## src/rtl/adder_operand_sweep.sv

```systemverilog
// Walks every (a, b) operand pair in row-major order into a combinational adder
// and accumulates the returned {carry, sum} plus an accepted-pair count.
module adder_operand_sweep #(
  parameter int unsigned WIDTH = 10,
  parameter int unsigned ACC_W = 32
) (
  input  logic               clk,
  input  logic               rst_n,
  input  logic               start,
  input  logic               abort,
  input  logic               ready,
  output logic [WIDTH-1:0]   a,
  output logic [WIDTH-1:0]   b,
  output logic               valid,
  output logic               last,
  input  logic [WIDTH-1:0]   sum,
  input  logic               carry,
  output logic [ACC_W-1:0]   acc,
  output logic [2*WIDTH:0]   count,
  output logic               busy,
  output logic               done
);

  localparam int unsigned CNT_W = 2 * WIDTH + 1;
  localparam logic [WIDTH-1:0] MAX_OP = {WIDTH{1'b1}};

  typedef enum logic [1:0] {IDLE, RUN, DONE} state_t;

  state_t             state, state_d;
  logic [WIDTH-1:0]   a_d, b_d;
  logic [ACC_W-1:0]   acc_d;
  logic [CNT_W-1:0]   count_d;
  logic               xfer;

  assign last = valid && (a == MAX_OP) && (b == MAX_OP);

  // Next-state and datapath update; abort overrides everything else.
  always_comb begin
    state_d = state;
    a_d     = a;
    b_d     = b;
    acc_d   = acc;
    count_d = count;
    xfer    = (state == RUN) && ready;

    if (abort) begin
      state_d = IDLE;
      a_d     = '0;
      b_d     = '0;
    end else begin
      unique case (state)
        IDLE, DONE: begin
          if (start) begin
            state_d = RUN;
            a_d     = '0;
            b_d     = '0;
            acc_d   = '0;
            count_d = '0;
          end
        end
        RUN: begin
          if (xfer) begin
            acc_d   = acc + ACC_W'({carry, sum});
            count_d = count + CNT_W'(1);
            if (last) begin
              state_d = DONE;
              a_d     = '0;
              b_d     = '0;
            end else if (b == MAX_OP) begin
              b_d = '0;
              a_d = a + WIDTH'(1);
            end else begin
              b_d = b + WIDTH'(1);
            end
          end
        end
        default: state_d = IDLE;
      endcase
    end
  end

  // State and output registers; status flags are registered decodes of next state.
  always_ff @(posedge clk or negedge rst_n) begin
    if (!rst_n) begin
      state <= IDLE;
      a     <= '0;
      b     <= '0;
      acc   <= '0;
      count <= '0;
      valid <= 1'b0;
      busy  <= 1'b0;
      done  <= 1'b0;
    end else begin
      state <= state_d;
      a     <= a_d;
      b     <= b_d;
      acc   <= acc_d;
      count <= count_d;
      valid <= (state_d == RUN);
      busy  <= (state_d == RUN);
      done  <= (state_d == DONE);
    end
  end

endmodule

```

## config.mk

```make
export PLATFORM = ihp-sg13g2
export DESIGN_NAME = adder_operand_sweep
export DESIGN_NICKNAME = d
export VERILOG_FILES = /design/src/rtl/adder_operand_sweep.sv
export SDC_FILE = /design/constraint.sdc
export NUM_CORES = 1
export LEC_CHECK = 0
export BUFFER_PORTS_ARGS = -buffer_cell sg13g2_buf_2
export CAP_MARGIN = 20
export CORE_UTILIZATION = 40
export DETAILED_ROUTE_END_ITERATION = 7
export GPL_ROUTABILITY_DRIVEN = 0
export PLACE_DENSITY = 0.62
export RECOVER_POWER = 50
export SLEW_MARGIN = 20
export SYNTH_ARGS = -nofsm -noshare
export SYNTH_HDL_FRONTEND = slang
export SYNTH_SLANG_ARGS = --single-unit
```

## constraint.sdc

```tcl
create_clock -name clk -period 1.7 [get_ports clk]
set_clock_uncertainty 0.2 [all_clocks]
set_input_delay 0.17 -clock clk [delete_from_list [all_inputs] [get_ports clk]]
set_output_delay 0.17 -clock clk [all_outputs]
set_load 0.02 [all_outputs]
```

; After elaboration in Yosys (flattened, before gate mapping)
; Index checks and enable logic that the tools add are counted.
[totals]
mem_bits_ro = 0
n_memories = 0
mem_bits_rw = 0
latch_bits = 0
word_cells = 55
input_bits = 16
regBits = 77
[classes]
n_lt_le_gt_ge = 0
n_mul = 0
addsub = 4
bitwise = 1
n_reduce_logical = 10
n_div = 0
mux = 22
shift = 0
n_eq_ne = 11
[ops]
columns = operator, count
row1 = two-way mux 10 bit, 9
row2 = two-way mux 32 bit, 2
row3 = case mux 32 bit (2 select lines), 1
row4 = two-way mux 21 bit, 2
row5 = case mux 21 bit (2 select lines), 1
row6 = case mux 10 bit (2 select lines), 2
row7 = adder 32 x 11 -> 32 bit, 1
row8 = adder 21 x 1 -> 21 bit (second input constant), 1
row9 = adder 10 x 1 -> 10 bit (second input constant), 2
row10 = == test 10 bit (second input constant), 2
row11 = two-way mux 2 bit, 4
row12 = AND reduction 4 bit, 2
row13 = != test 3 bit (second input constant), 2
row14 = == test 2 x 1 -> 1 bit (second input constant), 2
row15 = == test 2 bit (second input constant), 2
row16 = != test 2 bit (second input constant), 2
row17 = != test 4 x 3 -> 1 bit (second input constant), 1
row18 = case mux 2 bit (2 select lines), 1
row19 = logical AND 1 bit, 3
row20 = AND reduction 3 bit, 1
row21 = nonzero test 3 bit, 1
row22 = logical NOT 2 bit, 1
row23 = nonzero test 2 bit, 1
row24 = OR reduction 2 bit, 1
row25 = inverter 1 bit, 1

; Longest topological paths before layout
[depth]
ltp_word = 8
mapped_depth = 11

; Worst setup path after synthesis
; No wires, ideal clock.
[synth_timing]
kind = reg-to-reg
start = register a[0]
end = register state[0]
slack_ps = -192
arrival_ps = 1573
path_buffers = 2
t_required_ps = 1381
synth_period_minus_slack_ps = 1892
stages_incl_launch_ff = 11
setup_ps = 119
cell_sequence = dfrbpq_1 buf_2 and4_1 buf_1 and3_1 and2_1 and2_1 nand2_1 nor3_1 a21oi_1 or2_1
[synth_between]
elab_chain_len = 7
[synth_lines]
columns = item, line_no
row1 = start: declaration, 12  ; output logic [WIDTH-1:0] a,
row2 = start signal: assignment, 86  ; a <= '0;
row3 = start signal: assignment, 95  ; a <= a_d;
row4 = == test 10 bit, 35  ; assign last = valid && (a == MAX_OP) && (b == MAX_OP);
row5 = logical AND 1 bit (2 in a row), 35
row6 = net last, 15  ; output logic last,
row7 = two-way mux 2 bit, 65  ; if (last) begin
row8 = two-way mux 2 bit, 62  ; if (xfer) begin
row9 = case mux 2 bit (2 select lines), 51  ; unique case (state)
row10 = two-way mux 2 bit, 46  ; if (abort) begin
row11 = net state_d[0], 29  ; state_t state, state_d;
row12 = end signal: assignment, 94  ; state <= state_d;
row13 = end: declaration, 29
; The timed path passes the listed nets, and every way through them passes these cells.
; A chain may end at the register's enable or synchronous reset.

; Worst setup path in the final report
[layout_timing]
start = register acc[1]
end = register acc[2]
[layout_between]
elab_chain_len = 3
[layout_lines]
columns = item, line_no
row1 = start: declaration, 18  ; output logic [ACC_W-1:0] acc,
row2 = start signal: assignment, 88  ; acc <= '0;
row3 = start signal: assignment, 97  ; acc <= acc_d;
row4 = adder 32 x 11 -> 32 bit, 63  ; acc_d = acc + ACC_W'({carry, sum});
row5 = two-way mux 32 bit, 62
row6 = case mux 32 bit (2 select lines), 51
; No other way between the ends. The select of a mux whose other input is x is not followed.

==> metrics.txt <==
critical path class=reg2reg; reg2reg end=acc[2]$_DFFE_PN0P_; Buf+Inv Stages, Crit Path=14; Antenna Nets Post-Route=0; via density per instance=just under 6; unrepaired setup endpoints after global routing=true; drt pass-1 iters=5; Post-Layout Inst Area=about 11000 sq um; # IOs=93; reg-to-reg startpoint=acc[1]$_DFFE_PN0P_; most frequent CP cell=buf_1; worst hold slack=between 0.01 and 0.015 ns; average wire per standard cell=roughly 24 um; n_diodes=0; HP Class=in2reg; hold path endpoint=acc[0]$_DFFE_PN0P_; grt ovf=0; cell leakage power=roughly 600 nW; Initial Util=40.62%; worst hold stages=5; Synth warnings=1; CP startpoint kind=flop; failing checks=max-fanout violations, negative setup slack; FP Rows=37; share of cells above drive strength 1=~18%; part of the power in combinational logic=between 10% and 20%; number of buffers created by CTS=17; P_int=about 0.0044 W; fin. max-slew vios=0; final setup vio count=30; Via Count=around 4.6k; global-route wire length before repair=slightly below 30000 um; sequential-to-total area share from yosys stat=a little under half; Post-Syn Area=around 8000 sq um; Final Hold Fails=0; Post-Syn Nets=roughly 550; core area=between 15000 and 20000 sq um; die width=between 150 and 200 um; P per Cell Area=between 500 and 600 nW/um^2; MaxCap Viol Count=0; HPWL after DPL=about 14000 um; n_taps=0; Critical Path RT=1.66 ns; Avg Cell Area, Syn=about 15 sq um; GRT Total Usage=under 10%; Syn-to-layout area delta=38.53%; max-fanout violation count=1; total die area=~31000 sq um; DRC Markers=0; Clk pwr share=37.7%; worst-margin pin slew=between 0.3 and 0.4 ns; Worst Slack Setup Final=-0.1765 ns; worst skew pair latency=approximately 0.30 ns; placed instance area=around 9500 sq um; die height=between 150 and 200 um; initial antenna violation count=0; pin count of the biggest net entering global routing=17; crit path max fanout=3; Crit path depth=19; Sw Ratio=a little over a fifth; Max Fclk=about 0.53 GHz; number of global-route vias before repair=4453; IO Port Bufs=92; maximum vdd drop=0.02649 V; hold path start=sum[0]; register share of total power=46.8%; Psw=approximately 0.0012 W; minimum clock period=approximately 1.9 ns; flops & latches, synth=75; Yosys cell types=30; Setup crit end kind=flop; # nets final=799; crit path max-delay cell type=dfrbpq_2; Root Buffer=buf_8; crit path DAT=1.84 ns; status=finished with violations; Syn Inst Count=530; # H-tree levels=4; fin crit share=110.4%; deepest clock path buffer count=2; Total Wirelength=around 19000 um; Slew headroom=between 80% and 90%; Reg2Reg Depth=19; DRT iter0 DRCs=between 200 and 300; CTS tree=built; crit-path max cell delay=around 0.20 ns; post-route setup TNS=-2.319 ns; clk sinks=75; Critical Path, Cell by Cell=a22oi_1 -> buf_1 -> buf_1 -> buf_1 -> buf_1 -> buf_1 -> buf_1 -> buf_1 -> buf_1 -> buf_1 -> buf_1 -> buf_1 -> buf_1 -> buf_1 -> buf_1 -> nor2_1 -> xnor2_1 -> or3_1 -> o21ai_1; Clk pin slew, worst setup/hold paths=around 0.030 ns; ys flop type=dfrbpq_1; r2r setup slk=-0.18 ns; Overall Power=~0.0056 W; delay-heaviest family, CP=buffers and inverters
-- sequential cells by signal, indices dropped and copies added, names as in the netlist --
register / flops
state: 1
a: 10
acc: 32
done: 1
count: 21
b: 10
-- placed cells by master (no fill, tap or decap), types with 2 or more instances in the layout --
cell type,n
buf_1,197
buf_2,66
nor2_1,64
dfrbpq_1,60
o21ai_1,56
nand2_1,50
inv_1,29
nand3_1,26
xnor2_1,24
nand4_1,19
a21o_1,18
buf_16,18
a21oi_1,16
xor2_1,16
dfrbpq_2,15
nor3_2,11
or2_1,11
and2_1,10
a22oi_1,8
nor4_2,7
nor3_1,7
nor2_2,6
a221oi_1,6
buf_8,6
and4_1,5
nand2_2,5
nand2b_1,5
a21oi_2,5
mux2_1,5
dlygate4sd3_1,5
nand3b_1,4
and3_1,3
and2_2,3
nor4_1,3
or3_1,3
buf_4,2
-- Yosys cell counts, types with 4 or more instances --
cell type / count / area [sq um]
nand2_1: 55 / 399.2
a22oi_1: 8 / 86.79
and4_1: 5 / 72.58
xnor2_1: 24 / 348.4
mux2_1: 5 / 90.72
a21o_1: 18 / 228.6
nand4_1: 19 / 206.8
nor4_1: 7 / 76.20
buf_2: 6 / 54.43
xor2_1: 16 / 232.2
nand2b_1: 5 / 45.36
inv_1: 24 / 130.6
o21ai_1: 56 / 508.0
nor3_1: 18 / 163.3
dfrbpq_1: 75 / 3674
nand3b_1: 4 / 50.80
nor2_1: 68 / 493.5
buf_1: 25 / 181.4
or2_1: 11 / 99.79
a221oi_1: 6 / 87.09
nand3_1: 26 / 235.9
and2_1: 13 / 117.9
a21oi_1: 21 / 190.5
-- worst reg2reg max path, stage by stage (launching register included) --
cell and delay (ns):
dfrbpq_2 0.20, a22oi_1 0.12, buf_1 0.09, buf_1 0.07
buf_1 0.07, buf_1 0.07, buf_1 0.06, buf_1 0.06
buf_1 0.07, buf_1 0.07, buf_1 0.06, buf_1 0.07
buf_1 0.06, buf_1 0.06, buf_1 0.06, buf_1 0.06
nor2_1 0.04, xnor2_1 0.10, or3_1 0.14, o21ai_1 0.04
-- routing by layer --
metal | wire length, um | vias to the layer above | track usage (%) | part of all wire (%)
Metal5 | 0 | - | 0 | 0
Metal4 | 503 | 0 | 0 | 2.7
Metal3 | 8043 | 101 | 12.25 | 43
Metal2 | 10180 | 2085 | 20.84 | 54
Metal1 | - | 2411 | - | -
-- repair_timing --
action | in CTS | in global routing
pin swaps | 34 | 51
hold buffers | 5 | 0
endpoints found under the setup margin | 27 | 48
gates resized for setup | 17 | 28
setup buffers | 24 | 41
endpoints found under the hold margin | 4 | 0
-- stage by stage --
stage	setup WS, ns	utilization (%)	cells
4_1_cts	-0.07747	54.67	762
2_1_floorplan	-0.05694	-	530
5_1_grt	-0.2975	56.28	796
6_report	-0.1765	56.28	796
3_3_place_gp	-0.1243	48.53	702
3_5_place_dp	-0.1515	48.53	702
-- how the worst max path moves through the flow --
stage                                  start                     to  slack (ns)
after floorplan           state[0]$_DFF_PN0_  count[20]$_DFFE_PN0P_       -0.06
after global placement                 ready  count[18]$_DFFE_PN0P_       -0.12
after detailed placement              sum[3]    acc[12]$_DFFE_PN0P_       -0.15
after CTS                   a[3]$_DFFE_PN0P_                   last       -0.08
after global routing      acc[1]$_DFFE_PN0P_    acc[14]$_DFFE_PN0P_       -0.30
final                     acc[1]$_DFFE_PN0P_     acc[2]$_DFFE_PN0P_       -0.18
-- final cells by class --
cell class	instances	area [sq um]
clock inverters	5	27.22
inverters	24	130.6
fillers	1115	8600
repair buffers	267	2275
multi-input cells	398	4113
flip-flops and latches	75	3701
clock buffers	27	821.9
-- power groups by stage --
stage                     registers (W)  clock network [W]  logic (W)
after floorplan                 0.00270                  0   0.000382
after global placement          0.00264                  0   0.000749
after detailed placement        0.00265                  0   0.000770
after CTS                       0.00262            0.00215   0.000823
after global routing            0.00263            0.00222   0.000966
final                           0.00262            0.00212   0.000870
-- cells by family (layout without fill, tap and decap cells) --
family	Yosys count	after routing	share of synthesized area, %
AO/OA/AOI/OAI	109	109	13.78
buffers and inverters	57	323	4.950
AND/OR/NAND/NOR	244	244	26.89
flip-flops	75	75	45.98
XOR/XNOR	40	40	7.266
multiplexers	5	5	1.135
(Power assumes the default switching activity.)
